This design was run with modified .lib files in place of the original ASAP7 PDK's. Gate delays, capacitances and power were changed (see the excerpt below), so these are not the results of the original ASAP7. The PDK's .lef, .gds and wire RC files are unchanged.

File: src/rtl/uart_tx_fifo.sv
// Buffered 8N1 UART transmitter: byte FIFO in front of a registered serializer.
// tx falls one clk after a byte lands in an empty idle block; in_ready low only while the FIFO is full.

module uart_tx_fifo_buf #(
  parameter int WIDTH = 8,
  parameter int DEPTH = 16
) (
  input  logic                     clk,
  input  logic                     rst,
  input  logic                     push_vld,
  input  logic [WIDTH-1:0]         push_dat,
  output logic                     push_rdy,
  output logic                     pop_vld,
  input  logic                     pop_rdy,
  output logic [WIDTH-1:0]         pop_dat,
  output logic [$clog2(DEPTH):0]   count
);
  localparam int AW = $clog2(DEPTH);

  logic [WIDTH-1:0] mem_q [DEPTH];
  logic [AW-1:0]    wr_ptr_q, wr_ptr_d;
  logic [AW-1:0]    rd_ptr_q, rd_ptr_d;
  logic [AW:0]      count_q, count_d;
  logic             push, pop;

  // Full refuses a push even when a pop happens in the same cycle.
  assign push_rdy = count_q < (AW+1)'(DEPTH);
  assign pop_vld  = count_q != '0;
  assign push     = push_vld && push_rdy;
  assign pop      = pop_rdy && pop_vld;
  assign pop_dat  = mem_q[rd_ptr_q];
  assign count    = count_q;

  always_comb begin
    wr_ptr_d = wr_ptr_q;
    rd_ptr_d = rd_ptr_q;
    count_d  = count_q;
    if (push) wr_ptr_d = wr_ptr_q + AW'(1);
    if (pop)  rd_ptr_d = rd_ptr_q + AW'(1);
    case ({push, pop})
      2'b10:   count_d = count_q + (AW+1)'(1);
      2'b01:   count_d = count_q - (AW+1)'(1);
      default: count_d = count_q;
    endcase
  end

  always_ff @(posedge clk or posedge rst) begin
    if (rst) begin
      wr_ptr_q <= '0;
      rd_ptr_q <= '0;
      count_q  <= '0;
    end else begin
      wr_ptr_q <= wr_ptr_d;
      rd_ptr_q <= rd_ptr_d;
      count_q  <= count_d;
    end
  end

  always_ff @(posedge clk) begin
    if (push) mem_q[wr_ptr_q] <= push_dat;
  end
endmodule

module uart_tx_fifo #(
  parameter int CLK_FREQ = 50000000,
  parameter int BAUD     = 115200,
  parameter int DEPTH    = 16
) (
  input  logic                   clk,
  input  logic                   rst,
  input  logic [7:0]             in_data,
  input  logic                   in_valid,
  output logic                   in_ready,
  output logic                   tx,
  output logic                   busy,
  output logic [$clog2(DEPTH):0] count
);
  localparam int CLKS_PER_BIT = CLK_FREQ / BAUD;
  localparam int CW = $clog2(CLKS_PER_BIT);
  localparam logic [CW-1:0] BIT_LAST = CW'(CLKS_PER_BIT - 1);

  if (CLKS_PER_BIT < 2) begin : g_bad_baud
    $error("uart_tx_fifo: CLK_FREQ/BAUD must be at least 2");
  end
  if ((DEPTH < 2) || ((DEPTH & (DEPTH - 1)) != 0)) begin : g_bad_depth
    $error("uart_tx_fifo: DEPTH must be a power of two, at least 2");
  end

  typedef enum logic [1:0] {IDLE, START, DATA, STOP} state_t;

  state_t        state_q, state_d;
  logic [CW-1:0] baud_cnt_q, baud_cnt_d;
  logic [2:0]    bit_idx_q, bit_idx_d;
  logic [7:0]    shift_reg_q, shift_reg_d;
  logic          tx_q, tx_d;
  logic          pop;
  logic          fifo_vld;
  logic [7:0]    fifo_dat;
  logic          bit_end;

  uart_tx_fifo_buf #(.WIDTH(8), .DEPTH(DEPTH)) u_buf (
    .clk      (clk),
    .rst      (rst),
    .push_vld (in_valid),
    .push_dat (in_data),
    .push_rdy (in_ready),
    .pop_vld  (fifo_vld),
    .pop_rdy  (pop),
    .pop_dat  (fifo_dat),
    .count    (count)
  );

  assign bit_end = baud_cnt_q == BIT_LAST;
  assign tx      = tx_q;
  assign busy    = (state_q != IDLE) || fifo_vld;

  always_comb begin
    state_d     = state_q;
    baud_cnt_d  = baud_cnt_q;
    bit_idx_d   = bit_idx_q;
    shift_reg_d = shift_reg_q;
    tx_d        = tx_q;
    pop         = 1'b0;
    case (state_q)
      IDLE: begin
        tx_d       = 1'b1;
        baud_cnt_d = '0;
        if (fifo_vld) begin
          pop         = 1'b1;
          shift_reg_d = fifo_dat;
          tx_d        = 1'b0;
          state_d     = START;
        end
      end
      START: begin
        if (bit_end) begin
          baud_cnt_d = '0;
          tx_d       = shift_reg_q[0];
          bit_idx_d  = '0;
          state_d    = DATA;
        end else begin
          baud_cnt_d = baud_cnt_q + CW'(1);
        end
      end
      DATA: begin
        if (bit_end) begin
          baud_cnt_d = '0;
          if (bit_idx_q == 3'd7) begin
            tx_d    = 1'b1;
            state_d = STOP;
          end else begin
            shift_reg_d = shift_reg_q >> 1;
            tx_d        = shift_reg_q[1];
            bit_idx_d   = bit_idx_q + 3'd1;
          end
        end else begin
          baud_cnt_d = baud_cnt_q + CW'(1);
        end
      end
      STOP: begin
        if (bit_end) begin
          baud_cnt_d = '0;
          // Chain straight into the next start bit so queued frames abut.
          if (fifo_vld) begin
            pop         = 1'b1;
            shift_reg_d = fifo_dat;
            tx_d        = 1'b0;
            state_d     = START;
          end else begin
            state_d = IDLE;
          end
        end else begin
          baud_cnt_d = baud_cnt_q + CW'(1);
        end
      end
      default: state_d = IDLE;
    endcase
  end

  always_ff @(posedge clk or posedge rst) begin
    if (rst) begin
      state_q     <= IDLE;
      baud_cnt_q  <= '0;
      bit_idx_q   <= '0;
      shift_reg_q <= '0;
      tx_q        <= 1'b1;
    end else begin
      state_q     <= state_d;
      baud_cnt_q  <= baud_cnt_d;
      bit_idx_q   <= bit_idx_d;
      shift_reg_q <= shift_reg_d;
      tx_q        <= tx_d;
    end
  end
endmodule
File: config.mk
export PLATFORM = asap7
export DESIGN_NAME = uart_tx_fifo
export DESIGN_NICKNAME = d
export VERILOG_FILES = /design/src/rtl/uart_tx_fifo.sv
export SDC_FILE = /design/constraint.sdc
export NUM_CORES = 1
export LEC_CHECK = 0
export BUFFER_PORTS_ARGS = -buffer_cell BUFx4_ASAP7_75t_R
export CAP_MARGIN = 20
export CORE_UTILIZATION = 47
export CORNER = TC
export CTS_CLUSTER_SIZE = 25
export DETAILED_ROUTE_END_ITERATION = 16
export GPL_TIMING_DRIVEN = 0
export PLACE_DENSITY = 0.65
export RECOVER_POWER = 50
export REMOVE_ABC_BUFFERS = 1
export SYNTH_ARGS = -nofsm -noshare
export SYNTH_HDL_FRONTEND = slang
export SYNTH_SLANG_ARGS = --single-unit
export TC_NLDM_LIB_FILES = /design/modified/asap7sc7p5t_AO_RVT_TT_nldm_211120.lib /design/modified/asap7sc7p5t_INVBUF_RVT_TT_nldm_220122.lib /design/modified/asap7sc7p5t_OA_RVT_TT_nldm_211120.lib /design/modified/asap7sc7p5t_SIMPLE_RVT_TT_nldm_211120.lib /design/modified/asap7sc7p5t_SEQ_RVT_TT_nldm_220123.lib
File: constraint.sdc
# times in ps, capacitances in fF
create_clock -name clk -period 410 [get_ports clk]
set_clock_uncertainty 5 [all_clocks]
set_input_delay 82 -clock clk [delete_from_list [all_inputs] [get_ports clk]]
set_output_delay 82 -clock clk [all_outputs]
set_load 5 [all_outputs]
File: asap7_excerpts/config.mk
# From asap7/config.mk (excerpt)
# The design's config.mk overrides what is set with ?=.
export DONT_USE_CELLS          = *x1p*_ASAP7* *xp*_ASAP7*
export DONT_USE_CELLS          += SDF* ICG*
export IO_PLACER_H             ?= M4
export IO_PLACER_V             ?= M5
export MIN_ROUTING_LAYER       ?= M2
export MIN_CLK_ROUTING_LAYER   ?= M4
export MAX_ROUTING_LAYER       ?= M7
File: asap7_excerpts/tech.lef
# From asap7/lef/asap7_tech_1x_201209.lef (excerpt)
LAYER M2
  TYPE ROUTING ;
  DIRECTION HORIZONTAL ;
  WIDTH 0.018 ;
  PITCH 0.045 0.036 ;
END M2
LAYER M3
  TYPE ROUTING ;
  DIRECTION VERTICAL ;
  PITCH 0.036 ;
  WIDTH 0.018 ;
END M3
LAYER M4
  TYPE ROUTING ;
  DIRECTION HORIZONTAL ;
  PITCH 0.048 ;
  WIDTH 0.024 ;
END M4
LAYER M5
  TYPE ROUTING ;
  DIRECTION VERTICAL ;
  PITCH 0.048 ;
  WIDTH 0.024 ;
END M5
LAYER M6
  TYPE ROUTING ;
  DIRECTION HORIZONTAL ;
  PITCH 0.064 ;
  WIDTH 0.032 ;
END M6
LAYER M7
  TYPE ROUTING ;
  DIRECTION VERTICAL ;
  PITCH 0.064 ;
  WIDTH 0.032 ;
  TYPE ROUTING ;
  DIRECTION VERTICAL ;
END M7
# From asap7/lef/asap7sc7p5t_28_R_1x_220121a.lef (excerpt)
SITE asap7sc7p5t
  CLASS CORE ;
  SIZE 0.054 BY 0.270 ;
END asap7sc7p5t
File: asap7_excerpts/setRC.tcl
# From asap7/setRC.tcl (excerpt)
# Resistance in kohm and capacitance in fF, per um of wire. Final timing uses extracted values instead.
set_layer_rc -layer M2 -resistance 4.62311E-02 -capacitance 1.84542E-01
set_layer_rc -layer M3 -resistance 3.63251E-02 -capacitance 1.53955E-01
set_layer_rc -layer M4 -resistance 2.03083E-02 -capacitance 1.89434E-01
set_layer_rc -layer M5 -resistance 1.93005E-02 -capacitance 1.71593E-01
set_layer_rc -layer M6 -resistance 1.18619E-02 -capacitance 1.76146E-01
set_layer_rc -layer M7 -resistance 1.25311E-02 -capacitance 1.47030E-01
set_wire_rc -signal -resistance 3.23151E-02 -capacitance 1.73323E-01
set_wire_rc -clock -resistance 5.13971E-02 -capacitance 1.44549E-01
File: asap7_excerpts/modified/cells.lib
/* Modified .lib (not the original ASAP7 values) */
/* Excerpt of the modified library that the flow read. It holds, for a selection of cell families,
   the type with the most total area after synthesis of the first run. It also covers part of the
   worst setup path after synthesis of the first run. Delay tables are given for some arcs of that
   path, cut to the rows and columns near its slews and loads. Where several tables fit an arc's
   edges, the slowest sets its delay; tables that set no delay on this path are left out. Further
   tables are examples, with their first few index points only. All files have the units and
   conditions of the first. Everything else is left out. */
/* /design/modified/asap7sc7p5t_AO_RVT_TT_nldm_211120.lib (modified) */
library (asap7sc7p5t_AO_RVT_TT_nldm_211120) {
  delay_model : table_lookup;
  capacitive_load_unit (1,ff);
  leakage_power_unit : "1pW";
  time_unit : "1ps";
  voltage_unit : "1V";
  nom_voltage : 0.7;
  lu_table_template (delay_template_7x7_x1) {
    variable_1 : input_net_transition;
    variable_2 : total_output_net_capacitance;
  }
  power_lut_template (power_template_7x7_x1) {
    variable_1 : input_transition_time;
    variable_2 : total_output_net_capacitance;
  }
  cell (AO21x1_ASAP7_75t_R) {
    area : 0.08748;
    leakage_power () {
      value : 213.546;
    }
    pin (Y) {
      direction : output;
      function : "(A1 * A2) + (B)";
      internal_power () {
        related_pin : "B";
        when : "(!A1 * !A2)";
        rise_power (power_template_7x7_x1) {
          index_1 ("5, 10");
          index_2 ("0.72, 1.44");
          values ( \
            "0.0768147, 0.0798958", \
            "0.0736531, 0.0765601" \
          );
        }
      }
    }
    pin (A1) {
      direction : input;
      capacitance : 0.511543;
    }
    pin (A2) {
      direction : input;
      capacitance : 0.524418;
    }
    pin (B) {
      direction : input;
      capacitance : 0.525078;
    }
  }
  cell (AO221x1_ASAP7_75t_R) {
    area : 0.1458;
    pin (Y) {
      direction : output;
      function : "(A1 * A2) + (B1 * B2) + (C)";
      timing () {
        related_pin : "C";
        timing_sense : positive_unate;
        timing_type : combinational;
        when : "(A1 * !A2 * !B1 * !B2)";
        cell_rise (delay_template_7x7_x1) {
          index_1 ("20, 40");
          index_2 ("0.72, 1.44, 2.88");
          values ( \
            "15.8013, 18.0288, 22.1422", \
            "19.6748, 21.9425, 26.0935" \
          );
        }
      }
    }
    pin (A1) {
      direction : input;
      capacitance : 0.434157;
    }
    pin (A2) {
      direction : input;
      capacitance : 0.402598;
    }
    pin (B1) {
      direction : input;
      capacitance : 0.476409;
    }
    pin (B2) {
      direction : input;
      capacitance : 0.446158;
    }
    pin (C) {
      direction : input;
      capacitance : 0.443125;
    }
  }
}
/* /design/modified/asap7sc7p5t_INVBUF_RVT_TT_nldm_220122.lib (modified) */
library (asap7sc7p5t_INVBUF_RVT_TT_nldm_211120) {
  lu_table_template (delay_template_7x7_x1) {
    variable_1 : input_net_transition;
    variable_2 : total_output_net_capacitance;
  }
  cell (BUFx2_ASAP7_75t_R) {
    area : 0.0729;
    leakage_power () {
      value : 241.474;
    }
    pin (Y) {
      direction : output;
      function : "A";
      timing () {
        related_pin : "A";
        timing_sense : positive_unate;
        timing_type : combinational;
        cell_rise (delay_template_7x7_x1) {
          index_1 ("5, 10");
          index_2 ("1.44, 2.88");
          values ( \
            "18.3388, 21.9293", \
            "20.2639, 23.7789" \
          );
        }
      }
    }
    pin (A) {
      direction : input;
      capacitance : 0.641135;
    }
  }
  cell (INVx1_ASAP7_75t_R) {
    area : 0.04374;
    leakage_power () {
      value : 94.6438;
    }
    pin (Y) {
      direction : output;
      function : "!A";
      timing () {
        related_pin : "A";
        timing_sense : negative_unate;
        timing_type : combinational;
        cell_fall (delay_template_7x7_x1) {
          index_1 ("5, 10, 20");
          index_2 ("0.72, 1.44, 2.88");
          values ( \
            "4.8642, 6.80094, 10.5933", \
            "6.24755, 8.22928, 12.0178", \
            "8.18594, 10.8332, 14.9054" \
          );
        }
      }
    }
    pin (A) {
      direction : input;
      capacitance : 0.638526;
    }
  }
}
/* /design/modified/asap7sc7p5t_OA_RVT_TT_nldm_211120.lib (modified) */
library (asap7sc7p5t_OA_RVT_TT_nldm_211120) {
  lu_table_template (delay_template_7x7_x1) {
    variable_1 : input_net_transition;
    variable_2 : total_output_net_capacitance;
  }
  cell (OA21x2_ASAP7_75t_R) {
    area : 0.10206;
    leakage_power () {
      value : 327.192;
    }
    pin (Y) {
      direction : output;
      function : "(A1 * B) + (A2 * B)";
      timing () {
        related_pin : "A1";
        timing_sense : positive_unate;
        timing_type : combinational;
        cell_rise (delay_template_7x7_x1) {
          index_1 ("5, 10");
          index_2 ("1.44, 2.88, 5.76");
          values ( \
            "16.6176, 19.523, 24.5659", \
            "17.8158, 20.7193, 25.7559" \
          );
        }
      }
    }
    pin (A1) {
      direction : input;
      capacitance : 0.532497;
    }
    pin (A2) {
      direction : input;
      capacitance : 0.561495;
    }
    pin (B) {
      direction : input;
      capacitance : 0.549748;
    }
  }
}
/* /design/modified/asap7sc7p5t_SIMPLE_RVT_TT_nldm_211120.lib (modified) */
library (asap7sc7p5t_SIMPLE_RVT_TT_nldm_211120) {
  lu_table_template (delay_template_7x7_x1) {
    variable_1 : input_net_transition;
    variable_2 : total_output_net_capacitance;
  }
  power_lut_template (power_template_7x7_x1) {
    variable_1 : input_transition_time;
    variable_2 : total_output_net_capacitance;
  }
  cell (AND2x2_ASAP7_75t_R) {
    area : 0.08748;
    leakage_power () {
      value : 227.675;
    }
    pin (Y) {
      direction : output;
      function : "(A * B)";
    }
    pin (A) {
      direction : input;
      capacitance : 0.589658;
    }
    pin (B) {
      direction : input;
      capacitance : 0.642113;
    }
  }
  cell (AND3x1_ASAP7_75t_R) {
    area : 0.08748;
    pin (Y) {
      direction : output;
      function : "(A * B * C)";
      timing () {
        related_pin : "C";
        timing_sense : positive_unate;
        timing_type : combinational;
        cell_rise (delay_template_7x7_x1) {
          index_1 ("40, 80, 160");
          index_2 ("1.44, 2.88, 5.76");
          values ( \
            "33.0894, 39.6971, 51.6809", \
            "37.6594, 44.39, 56.618", \
            "44.2244, 51.1307, 63.3808" \
          );
        }
      }
    }
    pin (A) {
      direction : input;
      capacitance : 0.719501;
    }
    pin (B) {
      direction : input;
      capacitance : 0.674678;
    }
    pin (C) {
      direction : input;
      capacitance : 0.673794;
    }
  }
  cell (AND5x2_ASAP7_75t_R) {
    area : 0.2916;
    pin (Y) {
      direction : output;
      function : "(A * B * C * D * E)";
      timing () {
        related_pin : "A";
        timing_sense : positive_unate;
        timing_type : combinational;
        cell_rise (delay_template_7x7_x1) {
          index_1 ("80, 160, 320");
          index_2 ("5.76, 11.52");
          values ( \
            "57.389, 71.0198", \
            "67.3506, 80.6338", \
            "80.5956, 94.1256" \
          );
        }
      }
    }
    pin (A) {
      direction : input;
      capacitance : 1.21685;
    }
    pin (B) {
      direction : input;
      capacitance : 1.15774;
    }
    pin (C) {
      direction : input;
      capacitance : 1.19294;
    }
    pin (D) {
      direction : input;
      capacitance : 1.15609;
    }
    pin (E) {
      direction : input;
      capacitance : 1.14062;
    }
  }
  cell (FAx1_ASAP7_75t_R) {
    area : 0.20412;
    leakage_power () {
      value : 231.286;
    }
    pin (CON) {
      direction : output;
      function : "(!A * !B) + (!A * !CI) + (!B * !CI)";
      timing () {
        related_pin : "CI";
        timing_sense : negative_unate;
        timing_type : combinational;
        when : "(!A * B)";
        cell_rise (delay_template_7x7_x1) {
          index_1 ("10, 20");
          index_2 ("2.88, 5.76");
          values ( \
            "35.0696, 56.5351", \
            "37.9738, 59.4014" \
          );
        }
      }
    }
    pin (SN) {
      direction : output;
      function : "(A * B * !CI) + (A * !B * CI) + (!A * B * CI) + (!A * !B * !CI)";
    }
    pin (A) {
      direction : input;
      capacitance : 1.55292;
    }
    pin (B) {
      direction : input;
      capacitance : 1.6972;
    }
    pin (CI) {
      direction : input;
      capacitance : 1.27029;
    }
  }
  cell (NAND2x1_ASAP7_75t_R) {
    area : 0.08748;
    leakage_power () {
      value : 78.4625;
    }
    pin (Y) {
      direction : output;
      function : "(!A) + (!B)";
      timing () {
        related_pin : "A";
        timing_sense : negative_unate;
        timing_type : combinational;
        cell_rise (delay_template_7x7_x1) {
          index_1 ("5, 10");
          index_2 ("0.72, 1.44");
          values ( \
            "12.5563, 16.143", \
            "14.6319, 18.3363" \
          );
        }
      }
      internal_power () {
        related_pin : "B";
        rise_power (power_template_7x7_x1) {
          index_1 ("5, 10, 20");
          index_2 ("0.72, 1.44, 2.88");
          values ( \
            "0.201651, 0.209672, 0.216169", \
            "0.193718, 0.200002, 0.207272", \
            "0.18587, 0.190652, 0.197895" \
          );
        }
      }
    }
    pin (A) {
      direction : input;
      capacitance : 0.792146;
    }
    pin (B) {
      direction : input;
      capacitance : 0.792265;
    }
  }
  cell (NOR2x1_ASAP7_75t_R) {
    area : 0.08748;
    leakage_power () {
      value : 155.919;
    }
    pin (Y) {
      direction : output;
      function : "(!A * !B)";
      timing () {
        related_pin : "A";
        timing_sense : negative_unate;
        timing_type : combinational;
        cell_rise (delay_template_7x7_x1) {
          index_1 ("5, 10");
          index_2 ("0.72, 1.44, 2.88");
          values ( \
            "9.78094, 12.7377, 18.5626", \
            "11.3655, 14.3456, 20.2008" \
          );
        }
      }
    }
    pin (A) {
      direction : input;
      capacitance : 0.961306;
    }
    pin (B) {
      direction : input;
      capacitance : 0.976493;
    }
  }
  cell (OR2x2_ASAP7_75t_R) {
    area : 0.08748;
    pin (Y) {
      direction : output;
      function : "(A) + (B)";
      timing () {
        related_pin : "A";
        timing_sense : positive_unate;
        timing_type : combinational;
        cell_rise (delay_template_7x7_x1) {
          index_1 ("5, 10, 20, 40");
          index_2 ("1.44, 2.88");
          values ( \
            "15.8866, 18.7834", \
            "17.4014, 20.3119", \
            "20.2927, 23.1656", \
            "25.3643, 28.2697" \
          );
        }
      }
    }
    pin (A) {
      direction : input;
      capacitance : 0.577657;
    }
    pin (B) {
      direction : input;
      capacitance : 0.593671;
    }
  }
  cell (OR3x1_ASAP7_75t_R) {
    area : 0.08748;
    leakage_power () {
      value : 119.532;
    }
    pin (Y) {
      direction : output;
      function : "(A) + (B) + (C)";
    }
    pin (A) {
      direction : input;
      capacitance : 0.67432;
    }
    pin (B) {
      direction : input;
      capacitance : 0.630491;
    }
    pin (C) {
      direction : input;
      capacitance : 0.630817;
    }
  }
  cell (TIEHIx1_ASAP7_75t_R) {
    area : 0.04374;
    leakage_power () {
      value : 1.01713;
    }
    pin (H) {
      direction : output;
      function : "1";
    }
  }
  cell (XNOR2x2_ASAP7_75t_R) {
    area : 0.16038;
    leakage_power () {
      value : 300.402;
    }
    pin (Y) {
      direction : output;
      function : "(A * B) + (!A * !B)";
      timing () {
        related_pin : "A";
        timing_sense : positive_unate;
        timing_type : combinational;
        when : "B";
        cell_rise (delay_template_7x7_x1) {
          index_1 ("5, 10");
          index_2 ("1.44, 2.88");
          values ( \
            "16.7581, 19.5862", \
            "17.6417, 20.4695" \
          );
        }
      }
    }
    pin (A) {
      direction : input;
      capacitance : 0.787851;
    }
    pin (B) {
      direction : input;
      capacitance : 0.761682;
    }
  }
}
/* /design/modified/asap7sc7p5t_SEQ_RVT_TT_nldm_220123.lib (modified) */
library (asap7sc7p5t_SEQ_RVT_TT_nldm_220123) {
  lu_table_template (delay_template_7x7) {
    variable_1 : input_net_transition;
    variable_2 : total_output_net_capacitance;
  }
  power_lut_template (passive_power_template_7x1) {
    variable_1 : input_transition_time;
  }
  cell (DFFASRHQNx1_ASAP7_75t_R) {
    area : 0.37908;
    pin (QN) {
      direction : output;
      function : "IQN";
      timing () {
        related_pin : "CLK";
        timing_sense : non_unate;
        timing_type : rising_edge;
        cell_rise (delay_template_7x7) {
          index_1 ("5, 10, 20");
          index_2 ("5.76, 11.52, 23.04, 46.08");
          values ( \
            "78.3176, 102.353, 147.897, 238.033", \
            "80.03, 104.066, 149.609, 239.729", \
            "83.355, 107.411, 152.8, 243.222" \
          );
        }
      }
    }
    pin (CLK) {
      direction : input;
      capacitance : 0.379577;
    }
    pin (D) {
      direction : input;
      capacitance : 0.460577;
    }
    pin (RESETN) {
      direction : input;
      capacitance : 0.606628;
    }
    pin (SETN) {
      direction : input;
      capacitance : 0.885149;
    }
    ff (IQN,IQNN) {
      clear : "!SETN";
      clocked_on : "CLK";
      next_state : "!D";
      preset : "!RESETN";
    }
  }
  cell (DFFHQNx1_ASAP7_75t_R) {
    area : 0.2916;
    leakage_power () {
      value : 383.661;
    }
    pin (QN) {
      direction : output;
      function : "IQN";
    }
    pin (CLK) {
      direction : input;
      capacitance : 0.389284;
      internal_power () {
        when : "(!D * !QN)";
        fall_power (passive_power_template_7x1) {
          index_1 ("5, 10, 20");
          values ( \
            "0.510715, 0.50766, 0.50241" \
          );
        }
      }
    }
    pin (D) {
      direction : input;
      capacitance : 0.458234;
    }
    ff (IQN,IQNN) {
      clocked_on : "CLK";
      next_state : "!D";
    }
  }
}
(results with the modified .lib)
# The excerpt's cells in the synthesized netlist of the first run
[synth_cell_usage]
columns = ["cell_type", "count", "total_area_um2"]
rows = [
  ["DFFHQNx1", 128, 37.325],
  ["DFFASRHQNx1", 36, 13.647],
  ["NAND2x1", 120, 10.498],
  ["AO21x1", 106, 9.273],
  ["OA21x2", 75, 7.654],
  ["NOR2x1", 54, 4.724],
  ["AND2x2", 41, 3.587],
  ["OR3x1", 28, 2.449],
  ["BUFx2", 29, 2.114],
  ["AND3x1", 23, 2.012],
  ["INVx1", 41, 1.793],
  ["XNOR2x2", 10, 1.604],
  ["OR2x2", 12, 1.050],
  ["AND5x2", 2, 0.583],
  ["AO221x1", 2, 0.292],
  ["FAx1", 1, 0.204],
  ["TIEHIx1", 1, 0.044],
  ["types not in the excerpt (26)", 153, 18.342],
  ["total", 862, 117.194],
]

# Slew, load and delay along the worst setup path after synthesis of the first run
# Ideal clock, no wire load.
[synth_path_start]
path_kind = "register to register"
launch_clock_arrival_ps = 0.0
[synth_arcs]
columns = ["cell_type", "arc", "edge_in_out", "input_slew_ps", "load_cap_fF", "cell_delay_ps", "t_out_ps"]
rows = [
  ["DFFASRHQNx1", "CLK->QN", "rise->rise", 0.0, 11.77, 101.6, 101.6],
  ["AND5x2", "A->Y", "rise->rise", 111.5, 4.65, 58.7, 160.3],
  ["AO221x1", "C->Y", "rise->rise", 31.9, 2.11, 22.3, 182.6],
  ["INVx1", "A->Y", "rise->fall", 18.6, 1.27, 9.9, 192.5],
  ["FAx1", "CI->CON", "fall->rise", 10.7, 3.99, 43.5, 236.0],
  ["AND3x1", "C->Y", "rise->rise", 84.4, 1.59, 38.7, 274.7],
  ["AND4x1", "D->Y", "rise->rise", 21.5, 0.56, 31.7, 306.4],
  ["OR2x2", "A->Y", "rise->rise", 15.5, 0.46, 17.0, 323.4],
]
[synth_path_end]
t_arrival_ps = 323.4
t_required_ps = 386.8
setup_slack_ps = 63.4

(results with the modified .lib)
==> results of run 1 <==
where the power goes:
group,switching (mW),internal [mW],leakage [nW],total (mW)
clock network,0.190,0.315,15.3,0.505
logic,0.00988,0.00290,133,0.0129
registers,0,0.392,55.8,0.392
routing by layer:
| layer | vias up | wire length, um |
|---|---|---|
| M1 | 2931 | - |
| M2 | 4179 | 914 |
| M3 | 257 | 1083 |
| M4 | 18 | 141 |
| M5 | 0 | 22 |
| M6 | 0 | 0 |
| M7 | - | 0 |
cells in the mapped netlist, drive strengths merged:
cell type  number  share of area, %
AOI211          6              0.90
AO32            7              0.70
OR4             2              0.17
OR3            29               2.2
NOR2           55               4.2
OR5             7              0.70
OA211          26               2.6
FA              1              0.17
OA31            1              0.19
AO33            3              0.37
OAI21          11               1.1
INV            46               1.8
OR2            12              0.90
DFFASRHQN      36                12
AO221           2              0.25
AND4           13               1.1
OA22            1              0.12
XOR2            2              0.27
OA21           75               6.5
BUF            64               5.0
AND2           47               3.8
TIEHI           1             0.037
AO21          106               7.9
OAI22           1              0.12
DFFHQN        128                32
NAND2         124               9.5
AOI21           6              0.60
XNOR2          10               1.4
AO22           12               1.3
AOI22           2              0.25
AND5            2              0.50
AND3           24               1.9
cell type report:
class / count / area (um2)
inverter: 46 / 2.129
tap: 116 / 3.383
clock inverter: 9 / 1.385
fill: 1277 / 121.1
multi-input combinational: 587 / 57.61
sequential: 164 / 50.97
timing repair buffer: 29 / 3.091
clock buffer: 23 / 4.855
tie: 36 / 1.575
worst min-delay path by stage:
| stage | endpoint | slack [ps] | cells past startpoint |
|---|---|---|---|
| final | u_buf.mem_q[8][2]$_DFFE_PP_ | 15 | 2 |
| after global routing | u_buf.mem_q[12][2]$_DFFE_PP_ | 11 | 2 |
| after CTS | u_buf.mem_q[8][2]$_DFFE_PP_ | 13 | 2 |
| after detailed placement | u_buf.mem_q[9][4]$_DFFE_PP_ | 44 | 1 |
| after global placement | u_buf.mem_q[9][4]$_DFFE_PP_ | 44 | 1 |
| after floorplan | u_buf.mem_q[9][4]$_DFFE_PP_ | 42 | 1 |
critical path: stages (launching register included):
cell         delay (ps)
DFFASRHQNx1         102
NAND2x2              66
AO221x1              34
INVx1                11
FAx1                 51
AND3x1               41
AND4x1               33
OR2x2                17
kinds of logic after synthesis:
group | synth area share (%)
fa+ha+maj | 0.1742
buf+inv | 6.805
flops | 43.49
compound gates | 22.97
simple gates | 24.88
other cells | 0.03732
xor+xnor | 1.642
timing repair:
item / 4_1_cts / 5_1_grt
endpoints found under the setup margin: 0 / 7
setup buffers: 0 / 7
resized for setup: 0 / 1
hold buffers: 0 / 0
state kept, by name (all words and copies together) (netlist names):
name,cells
u_buf.mem_q,128
baud_cnt_q,9
shift_reg_q,8
u_buf.count,5
u_buf.rd_ptr_q,4
u_buf.wr_ptr_q,4
bit_idx_q,3
state_q,2
tx,1
stage by stage:
stage | TNS (ps) | std cells | setup WS [ps] | area, um2
after floorplan | -760.4 | 833 | -84.09 | 112.9
after global routing | 0 | 1010 | 19.02 | 125.0
after global placement | -2419 | 967 | -241.3 | 118.1
after CTS | 0 | 1003 | 9.027 | 124.9
final | 0 | 1010 | 28.88 | 125.0
after detailed placement | 0 | 971 | 13.48 | 118.7
==> impl_table.tex, run 1 <==
\begin{tabular}{lr}
\hline
Metric & Value \\
\hline
\multicolumn{2}{l}{\textbf{Status}} \\
\quad Run status & finished clean \\
\multicolumn{2}{l}{\textbf{Floorplan}} \\
\quad Std cell rows & 58 \\
\quad Starting density of the core & 47.62\% \\
\quad Area inside the core boundary & 246.1 um2 \\
\quad Count of boundary I/O pins & 19 \\
\quad Die Span Y & 17.79 um \\
\quad Width of the chip & 17.79 um \\
\quad Area of the die & 316.5 um2 \\
\multicolumn{2}{l}{\textbf{Critical path}} \\
\quad FF-to-FF path depth & 7 \\
\quad Capture point of the critical path & u\_buf.count[4]\$\_DFFE\_PP0P\_ \\
\quad Req. time, crit path & 483 ps \\
\quad Type of element capturing the critical path & flop \\
\quad Worst Setup SP & state\_q[1]\$\_DFFE\_PP0P\_ \\
\quad Crit path max fanout & 11 \\
\quad Flop2flop setup slack & 29 ps \\
\quad R2R Path End & u\_buf.count[4]\$\_DFFE\_PP0P\_ \\
\quad Setup Crit Path Kind & flop to flop \\
\quad Startpoint types & flop \\
\quad Critical R2R Launch & state\_q[1]\$\_DFFE\_PP0P\_ \\
\quad Endpoint arrival time on the critical path & 454 ps \\
\multicolumn{2}{l}{\textbf{Placement}} \\
\quad Number of buffer cells added on primary ports & 18 \\
\quad Last weighted congestion value of the routability-driven placer & 0.5393 \\
\quad Detailed Place HPWL & 1.373 mm \\
\multicolumn{2}{l}{\textbf{Global route}} \\
\quad GRT Residual Overflow & 0 \\
\quad M4 demand-to-capacity share in global routing & 2.224\% \\
\quad Grt M3 use & 16.96\% \\
\quad Most utilized layer in the global route result & M2 \\
\quad Largest net degree at the start of global routing & 49 \\
\quad First-pass GRT wire length & 3.388 mm \\
\quad Via count of the first global-routing pass & 6527 \\
\quad Global routing usage summed across all routing layers & 8.278\% \\
\quad GR M2 Demand/Resource & 19.94\% \\
\multicolumn{2}{l}{\textbf{Finish}} \\
\quad Number of antenna diodes & 0 \\
\quad Final cell utilization of the core & 50.79\% \\
\quad Area Growth Syn to Fin & 6.656\% \\
\quad Commonest cells after routing, fill and taps aside & DFFHQNx1, NAND2x1, AO21x1 \\
\quad Total number of nets in the final design & 893 \\
\quad Most frequent standard cell in the layout excluding fill and tap cells & DFFHQNx1 \\
\quad Fraction of final layout cells sized beyond drive strength 1 & 27.74\% \\
\multicolumn{2}{l}{\textbf{Clocking}} \\
\quad Clock tree buffer depth & 2 \\
\quad Num CTS Buffers & 17 \\
\quad Count of clock tree sinks & 164 \\
\quad Insertion delay to the later sink of the worst-skew pair & 100 ps \\
\quad CTS tree & built \\
\quad Root buffer selected by CTS & BUFx4 \\
\quad Clock-pin slew reported for the worst setup and hold paths after clock tree synthesis & 19 ps \\
\quad \# H-tree levels & 4 \\
\multicolumn{2}{l}{\textbf{Synthesis}} \\
\quad Unique masters post-synth & 43 \\
\quad Part of the Yosys area used for sequential elements & 43.49\% \\
\quad \#FFs+latches synth & 164 \\
\quad Synthesized cell area & 117.2 um2 \\
\quad Syn\_area\_per\_cell & 0.1360 um2 \\
\quad Gate count after technology mapping & 862 \\
\quad Synthesis warning total & 1 \\
\multicolumn{2}{l}{\textbf{STA}} \\
\quad Hold Worst Slack & 14.61 ps \\
\quad Shortest clock period the worst path allows after layout & 381.1 ps \\
\quad F\_max & 2624 MHz \\
\quad Rel. slew slack & 27.96\% \\
\quad Final clock period utilization by the worst path & 92.96\% \\
\quad Slew Limit Fails & 0 \\
\quad Final Hold Fails & 0 \\
\quad Number of failing setup endpoints in the final timing report & 0 \\
\quad RSZ-0062 raised after global routing & false \\
\quad Transition time of the tightest slew-check pin & 230.5 ps \\
\multicolumn{2}{l}{\textbf{Detailed routing}} \\
\quad Per-cell routed wire length & 2.140 um \\
\quad Count of nets left with antenna violations after detail routing & 0 \\
\quad Detailed-route vias per instance & 7.312 \\
\quad Post-detailed-routing wire length & 2.161 mm \\
\quad DRC marker count from the first detailed-route iteration & 199 \\
\quad Overall via count from detail\_route & 7385 \\
\quad Total iterations of the first detailed-routing run & 4 \\
\quad Count of unresolved DRC violations after routing & 0 \\
\multicolumn{2}{l}{\textbf{Hold path}} \\
\quad Hold/Removal Path Class & input pin to flop \\
\quad Hold path startpoint & in\_data[2] \\
\multicolumn{2}{l}{\textbf{Power}} \\
\quad Power density over the cells & 7274 mW/mm2 \\
\quad Peak supply drop & 3.041 mV \\
\quad Static leakage & 204.0 nW \\
\quad Final Total Pwr & 909.2 uW \\
\multicolumn{2}{l}{\textbf{Job}} \\
\quad MaxCap Viol Count & 0 \\
\hline
\end{tabular}
Note: power is estimated with default switching activity, not from simulation.
==> inputs of run 2 (changes only) <==
BUFFER_PORTS_ARGS = -buffer_cell BUFx2_ASAP7_75t_R   (was -buffer_cell BUFx4_ASAP7_75t_R)
(results with the modified .lib)
==> run 2 against run 1 <==
Sequential power barely moved. Setup slack lost 0.19 ps. Global-route usage about the same. Cell area shrank 0.78%. Critical path type is now flop to primary output. Critical endpoint is now busy. Highest routed layer unchanged.
==> impl_table.tex, run 2 (synthesis gave the netlist of run 1 again) <==
\begin{tabular}{lr}
\hline
Metric & Value \\
\hline
\multicolumn{2}{l}{\textbf{Status}} \\
\quad Run status & finished clean \\
\multicolumn{2}{l}{\textbf{Power}} \\
\quad Static leakage & 200.0 nW (-2.0\%) \\
\quad Power density over the cells & 7230 mW/mm2 (-0.60\%) \\
\quad Peak supply drop & 2.954 mV (-2.9\%) \\
\quad Final Total Pwr & 896.7 uW (-1.4\%) \\
\multicolumn{2}{l}{\textbf{Critical path}} \\
\quad Startpoint types & flop \\
\quad Bufs and invs on worst path & 1 (unchanged) \\
\quad Standard cell with the maximum stage delay on the critical path & DFFASRHQNx1 \\
\quad Kind of cell with the highest combined delay on the critical path & flip-flops \\
\quad Largest stage delay on the critical path & 101 ps (about the same) \\
\quad Endpoint arrival time on the critical path & 294 ps (-160 ps) \\
\quad Req. time, crit path & 323 ps (-160 ps) \\
\quad Worst-path cell chain & AND2x2 > NAND2x1 > BUFx2 \\
\quad Crit path max fanout & 11 (unchanged) \\
\quad Setup Crit Path Kind & flop to primary output \\
\quad Type of element capturing the critical path & primary output \\
\multicolumn{2}{l}{\textbf{Detailed routing}} \\
\quad Detailed-route vias per instance & 7.307 (about the same) \\
\quad Count of unresolved DRC violations after routing & 0 (unchanged) \\
\quad Post-detailed-routing wire length & 2.156 mm (-0.23\%) \\
\quad Per-cell routed wire length & 2.143 um (+0.17\%) \\
\quad Overall via count from detail\_route & 7351 (-0.46\%) \\
\quad DRC marker count from the first detailed-route iteration & 192 (-3.5\%) \\
\quad Count of nets left with antenna violations after detail routing & 0 (unchanged) \\
\quad Total iterations of the first detailed-routing run & 4 (unchanged) \\
\multicolumn{2}{l}{\textbf{Global route}} \\
\quad Global routing usage summed across all routing layers & 8.244\% (-0.034 points) \\
\quad Most utilized layer in the global route result & M2 \\
\quad GRT Residual Overflow & 0 (unchanged) \\
\quad Largest net degree at the start of global routing & 49 (unchanged) \\
\quad First-pass GRT wire length & 3.351 mm (-1.1\%) \\
\quad M4 demand-to-capacity share in global routing & 2.041\% (-0.18 points) \\
\quad GR M2 Demand/Resource & 20.36\% (+0.42 points) \\
\quad Grt M3 use & 16.41\% (-0.54 points) \\
\quad Via count of the first global-routing pass & 6519 (-0.12\%) \\
\multicolumn{2}{l}{\textbf{Finish}} \\
\quad Number of antenna diodes & 0 (unchanged) \\
\quad Final cell utilization of the core & 50.40\% (-0.40 points) \\
\quad Fillers & 1248 (-2.3\%) \\
\quad Max FFs per register & 128 (unchanged) \\
\quad Area taken by flip-flops and latches & 50.97 um2 (unchanged) \\
\quad Largest registers & u\_buf.mem\_q x128, baud\_cnt\_q x9, shift\_reg\_q x8 \\
\quad Register ranked first by flip-flop count & u\_buf.mem\_q \\
\quad Fraction of final layout cells sized beyond drive strength 1 & 27.42\% (-0.32 points) \\
\quad Total number of nets in the final design & 889 (-0.45\%) \\
\quad Commonest cells after routing, fill and taps aside & DFFHQNx1, NAND2x1, AO21x1 \\
\quad Area Growth Syn to Fin & 5.822\% \\
\quad Most frequent standard cell in the layout excluding fill and tap cells & DFFHQNx1 \\
\quad Area of the multi-input gates & 57.61 um2 (unchanged) \\
\multicolumn{2}{l}{\textbf{Clocking}} \\
\quad Insertion delay to the later sink of the worst-skew pair & 101 ps (about the same) \\
\quad Root buffer selected by CTS & BUFx4 \\
\quad Count of clock tree sinks & 164 (unchanged) \\
\quad Hold bufs inserted after CTS & 0 (unchanged) \\
\quad Clock-pin slew reported for the worst setup and hold paths after clock tree synthesis & 20 ps (about the same) \\
\quad CTS tree & built \\
\quad Clock tree buffer depth & 2 (unchanged) \\
\quad Num CTS Buffers & 17 (unchanged) \\
\quad \# H-tree levels & 4 (unchanged) \\
\multicolumn{2}{l}{\textbf{Job}} \\
\quad MaxCap Viol Count & 0 (unchanged) \\
\multicolumn{2}{l}{\textbf{Floorplan}} \\
\quad Std cell rows & 58 (unchanged) \\
\quad Starting density of the core & 47.62\% (unchanged) \\
\quad Die Span Y & 17.79 um (unchanged) \\
\quad Count of boundary I/O pins & 19 (unchanged) \\
\quad Width of the chip & 17.79 um (unchanged) \\
\quad Area of the die & 316.5 um2 (unchanged) \\
\quad Area inside the core boundary & 246.1 um2 (unchanged) \\
\multicolumn{2}{l}{\textbf{Hold path}} \\
\quad Hold/Removal Path Class & input pin to flop \\
\multicolumn{2}{l}{\textbf{Placement}} \\
\quad Last weighted congestion value of the routability-driven placer & 0.5484 (+1.7\%) \\
\quad Detailed Place HPWL & 1.354 mm (-1.4\%) \\
\quad Number of buffer cells added on primary ports & 18 (unchanged) \\
\multicolumn{2}{l}{\textbf{STA}} \\
\quad Rel. slew slack & 31.03\% (+3.1 points) \\
\quad Shortest clock period the worst path allows after layout & 381.3 ps (+0.1918 ps) \\
\quad Number of failing setup endpoints in the final timing report & 0 (unchanged) \\
\quad Final clock period utilization by the worst path & 93.00\% (about the same) \\
\quad Transition time of the tightest slew-check pin & 220.7 ps (-9.808 ps) \\
\quad F\_max & 2623 MHz (about the same) \\
\quad Final Hold Fails & 0 (unchanged) \\
\quad RSZ-0062 raised after global routing & false \\
\quad Slew Limit Fails & 0 (unchanged) \\
\hline
\end{tabular}
run 2: metrics by stage:
stage | hold WS [ps] | cell area (um2) | TNS (ps) | worst slack, ps | instances
6_report | 15.27 | 124.0 | 0 | 28.69 | 1006
3_5_place_dp | 43.84 | 118.2 | 0 | 13.55 | 971
4_1_cts | 14.73 | 124.3 | 0 | 7.831 | 1003
5_1_grt | 12.01 | 124.0 | 0 | 16.94 | 1006
2_1_floorplan | 42.04 | 112.9 | -760.4 | -84.09 | 833
3_3_place_gp | 43.64 | 117.6 | -2422 | -243.8 | 967
run 2: layout make-up:
type | count | area share [%]
tie cells | 36 | 1.270
clock buffers | 21 | 3.586
flip-flops and latches | 164 | 41.10
well taps | 116 | 2.727
repair buffers | 25 | 1.787
inverters | 46 | 1.716
multi-input cells | 587 | 46.45
clock inverters | 11 | 1.364
run 2: worst reg2reg max path, stage by stage (launching register included):
cell         delay (ps)
DFFASRHQNx1         101
NAND2x2              68
AO221x1              35
INVx1                11
FAx1                 49
AND3x1               41
AND4x1               32
OR2x2                17
run 2: power breakdown:
part / leakage [nW] / total [mW] / internal (mW) / switching, mW
clock network: 15.0 / 0.494 / 0.293 / 0.200
registers: 55.8 / 0.391 / 0.391 / 0
logic: 129 / 0.0116 / 0.00168 / 0.00981
run 2: what timing repair did:
action / in CTS / in global routing
setup buffers: 0 / 3
setup endpoints to repair: 0 / 3
gates resized for setup: 0 / 1
run 2: worst paths after layout:
| kind | to | cells past startpoint | start | slack [ps] |
|---|---|---|---|---|
| max in group asynchronous | tx$_DFFE_PP1P_ | 2 | rst | 276 |
| setup / recovery | busy | 3 | state_q[1]$_DFFE_PP0P_ | 29 |
| setup reg to reg | u_buf.count[4]$_DFFE_PP0P_ | 7 | state_q[1]$_DFFE_PP0P_ | 31 |
| hold reg to reg | u_buf.mem_q[9][4]$_DFFE_PP_ | 1 | u_buf.mem_q[9][4]$_DFFE_PP_ | 44 |
| hold / removal | u_buf.mem_q[8][6]$_DFFE_PP_ | 2 | in_data[6] | 15 |
| min in group asynchronous | bit_idx_q[2]$_DFFE_PP0P_ | 2 | rst | 29 |
run 2: routing by layer:
| layer | wire (um) | share of wire (%) | vias up |
|---|---|---|---|
| M6 | 0 | 0 | 0 |
| M3 | 1061 | 49 | 256 |
| M4 | 127 | 5.9 | 22 |
| M2 | 945 | 44 | 4150 |
| M5 | 21 | 0.97 | 0 |
| M1 | - | - | 2923 |
| M7 | 0 | 0 | - |
==> inputs of run 3 (changes only) <==
BUFFER_PORTS_ARGS = -buffer_cell BUFx4_ASAP7_75t_R   (was -buffer_cell BUFx2_ASAP7_75t_R)
CORE_UTILIZATION = 42   (was 47)
PLACE_DENSITY = 0.6   (was 0.65)
(results with the modified .lib)
==> run 3 against run 2 <==
Hold slack got worse by 1.9 ps. Clock-buffer cell count up 1. Sequential power hardly changed. Cell count up 0.60%. Fmax decreased by 1.8%. Clock power fell by 6.3%. Sequential share of layout area decreased by 0.10 points. Combinational power is 11% higher. First-iteration DRC count shrank 16%. Critical path depth increased by 6. Setup slack worse by 6.8 ps. Critical path type is now flop to flop. Largest power group unchanged.
==> impl_table.tex, run 3 (synthesis gave the netlist of run 1 again) <==
\begin{tabular}{lr}
\hline
Metric & Value \\
\hline
\multicolumn{2}{l}{\textbf{Finish}} \\
\quad Post-layout instance count excluding filler cells & 1012 (+0.60\%) \\
\quad Total number of nets in the final design & 890 (+0.11\%) \\
\quad Max FFs per register & 128 (unchanged) \\
\quad Register ranked first by flip-flop count & u\_buf.mem\_q \\
\quad Final cell utilization of the core & 45.39\% (-5.0 points) \\
\quad Area Growth Syn to Fin & 6.084\% \\
\quad Largest registers & u\_buf.mem\_q x128, baud\_cnt\_q x9, shift\_reg\_q x8 \\
\quad Fillers & 1409 (+13\%) \\
\quad Commonest cells after routing, fill and taps aside & DFFHQNx1, NAND2x1, AO21x1 \\
\quad Most frequent standard cell in the layout excluding fill and tap cells & DFFHQNx1 \\
\quad Fraction of final layout cells sized beyond drive strength 1 & 27.19\% (-0.22 points) \\
\quad Number of antenna diodes & 0 (unchanged) \\
\multicolumn{2}{l}{\textbf{Critical path}} \\
\quad Startpoint types & flop \\
\quad Endpoint arrival time on the critical path & 460 ps (+166 ps) \\
\quad Setup Crit Path Kind & flop to flop \\
\quad Type of element capturing the critical path & flop \\
\quad Critical R2R Launch & u\_buf.rd\_ptr\_q[0]\$\_DFFE\_PP0P\_ \\
\quad Flop2flop setup slack & 22 ps (-9 ps) \\
\quad Crit path max fanout & 48 (+37) \\
\quad R2R Path End & shift\_reg\_q[6]\$\_DFFE\_PP0P\_ \\
\quad Req. time, crit path & 482 ps (+159 ps) \\
\quad FF-to-FF path depth & 9 (+2) \\
\multicolumn{2}{l}{\textbf{STA}} \\
\quad Transition time of the tightest slew-check pin & 224.0 ps (+3.265 ps) \\
\quad RSZ-0062 raised after global routing & false \\
\quad Final critical-path setup slack & 21.88 ps (-6.809 ps) \\
\quad F\_max & 2577 MHz (-1.8\%) \\
\quad Rel. slew slack & 30.01\% (-1.0 points) \\
\quad Shortest clock period the worst path allows after layout & 388.1 ps (+6.809 ps) \\
\quad Slew Limit Fails & 0 (unchanged) \\
\quad Hold Worst Slack & 13.38 ps (-1.888 ps) \\
\quad Final clock period utilization by the worst path & 94.66\% (+1.7 points) \\
\quad Final Hold Fails & 0 (unchanged) \\
\quad Number of failing setup endpoints in the final timing report & 0 (unchanged) \\
\multicolumn{2}{l}{\textbf{Floorplan}} \\
\quad Area of the die & 349.8 um2 (+11\%) \\
\quad Std cell rows & 61 (+5.2\%) \\
\quad Width of the chip & 18.70 um (+5.1\%) \\
\quad Die Span Y & 18.70 um (+5.1\%) \\
\quad Count of boundary I/O pins & 19 (unchanged) \\
\quad Area inside the core boundary & 273.9 um2 (+11\%) \\
\quad Starting density of the core & 42.78\% (-4.8 points) \\
\multicolumn{2}{l}{\textbf{Clocking}} \\
\quad Hold bufs inserted after CTS & 0 (unchanged) \\
\quad Num CTS Buffers & 17 (unchanged) \\
\quad Clock-pin slew reported for the worst setup and hold paths after clock tree synthesis & 21 ps (+2 ps) \\
\quad \# H-tree levels & 4 (unchanged) \\
\quad Root buffer selected by CTS & BUFx4 \\
\quad CTS tree & built \\
\quad Insertion delay to the later sink of the worst-skew pair & 100 ps (about the same) \\
\quad Clock tree buffer depth & 2 (unchanged) \\
\quad Count of clock tree sinks & 164 (unchanged) \\
\multicolumn{2}{l}{\textbf{Placement}} \\
\quad Placed instance count & 978 (+0.72\%) \\
\quad Pre-CTS setup slack & 8.627 ps (-4.926 ps) \\
\quad Detailed Place HPWL & 1.398 mm (+3.3\%) \\
\quad Last weighted congestion value of the routability-driven placer & 0.5434 (-0.91\%) \\
\quad Number of buffer cells added on primary ports & 18 (unchanged) \\
\multicolumn{2}{l}{\textbf{Detailed routing}} \\
\quad DRC marker count from the first detailed-route iteration & 162 (-16\%) \\
\quad Total iterations of the first detailed-routing run & 3 (-1) \\
\quad Overall via count from detail\_route & 7321 (-0.41\%) \\
\quad Post-detailed-routing wire length & 2.197 mm (+1.9\%) \\
\quad Count of unresolved DRC violations after routing & 0 (unchanged) \\
\quad Detailed-route vias per instance & 7.234 (-1.0\%) \\
\quad Count of nets left with antenna violations after detail routing & 0 (unchanged) \\
\quad Per-cell routed wire length & 2.171 um (+1.3\%) \\
\multicolumn{2}{l}{\textbf{Global route}} \\
\quad GRT Residual Overflow & 0 (unchanged) \\
\quad First-pass GRT wire length & 3.409 mm (+1.7\%) \\
\quad Via count of the first global-routing pass & 6578 (+0.91\%) \\
\quad Largest net degree at the start of global routing & 49 (unchanged) \\
\quad Global routing usage summed across all routing layers & 7.773\% (-0.47 points) \\
\multicolumn{2}{l}{\textbf{Hold path}} \\
\quad Hold-critical path depth & 2 (unchanged) \\
\quad Hold/Removal Path Class & input pin to flop \\
\quad Hold path startpoint & in\_data[0] \\
\quad End of the worst hold path & u\_buf.mem\_q[12][0]\$\_DFFE\_PP\_ \\
\multicolumn{2}{l}{\textbf{Power}} \\
\quad Static leakage & 201.3 nW (+0.66\%) \\
\quad Power density over the cells & 6976 mW/mm2 (-3.5\%) \\
\quad Peak supply drop & 3.633 mV (+23\%) \\
\quad Final Total Pwr & 867.3 uW (-3.3\%) \\
\multicolumn{2}{l}{\textbf{Status}} \\
\quad Run status & finished clean \\
\multicolumn{2}{l}{\textbf{Job}} \\
\quad MaxCap Viol Count & 0 (unchanged) \\
\hline
\end{tabular}
## run 3: cell types whose count changed in the layout (fill, tap and decap cells not counted), moves of 4 or more
cell / change
INVx5: +6
BUFx10: +4
BUFx2: -18
BUFx4: +18
## run 3: where the power goes
group	internal, mW	leakage (nW)	total, mW	switching [mW]
clock network	0.277	13.4	0.463	0.186
logic	0.00290	132	0.0129	0.00987
registers	0.392	55.8	0.392	0
## run 3: cell type report
class / instances / area [um2] / share of cell area, %
tap: 122 / 3.558 / 2.861
clock buffer: 22 / 4.301 / 3.460
clock inverter: 9 / 1.327 / 1.067
inverter: 46 / 2.100 / 1.689
tie: 36 / 1.575 / 1.267
timing repair buffer: 26 / 2.887 / 2.322
sequential: 164 / 50.97 / 41.00
multi-input combinational: 587 / 57.61 / 46.34
## run 3: stage by stage
step | TNS (ps) | area (um2)
after floorplan | -760.4 | 112.9
after global placement | -2482 | 118.3
after detailed placement | 0 | 119.0
after CTS | 0 | 124.6
after global routing | 0 | 124.3
final | 0 | 124.3
## run 3: what timing repair did
action / in CTS / in global routing
setup buffers: 0 / 3
gates resized for setup: 0 / 2
endpoints found under the setup margin: 0 / 10
## run 3: critical path, stage by stage (launching register included)
cell,delay (ps)
DFFASRHQNx1,91
BUFx6f,41
BUFx6f,30
BUFx6f,28
INVx3,38
OA211x2,40
AO21x1,16
OR3x1,27
AND3x1,23
AOI211x1,11
## run 3: per-layer routing
layer	global-route usage (%)	wire, um
M2	19.29	975
M3	15.57	1085
M4	1.682	112
M5	1.385	23
M6	0	0
M7	0	0
## run 3: worst max-delay path by stage
stage                                              from                          to  slack (ps)
final                     u_buf.rd_ptr_q[0]$_DFFE_PP0P_  shift_reg_q[6]$_DFFE_PP0P_          22
after global routing      u_buf.rd_ptr_q[0]$_DFFE_PP0P_  shift_reg_q[0]$_DFFE_PP0P_           7
after CTS                 u_buf.rd_ptr_q[0]$_DFFE_PP0P_  shift_reg_q[3]$_DFFE_PP0P_           4
after detailed placement  u_buf.rd_ptr_q[0]$_DFFE_PP0P_  shift_reg_q[6]$_DFFE_PP0P_           9
after global placement    u_buf.rd_ptr_q[0]$_DFFE_PP0P_  shift_reg_q[3]$_DFFE_PP0P_        -247
after floorplan           u_buf.rd_ptr_q[0]$_DFFE_PP0P_  shift_reg_q[6]$_DFFE_PP0P_         -84
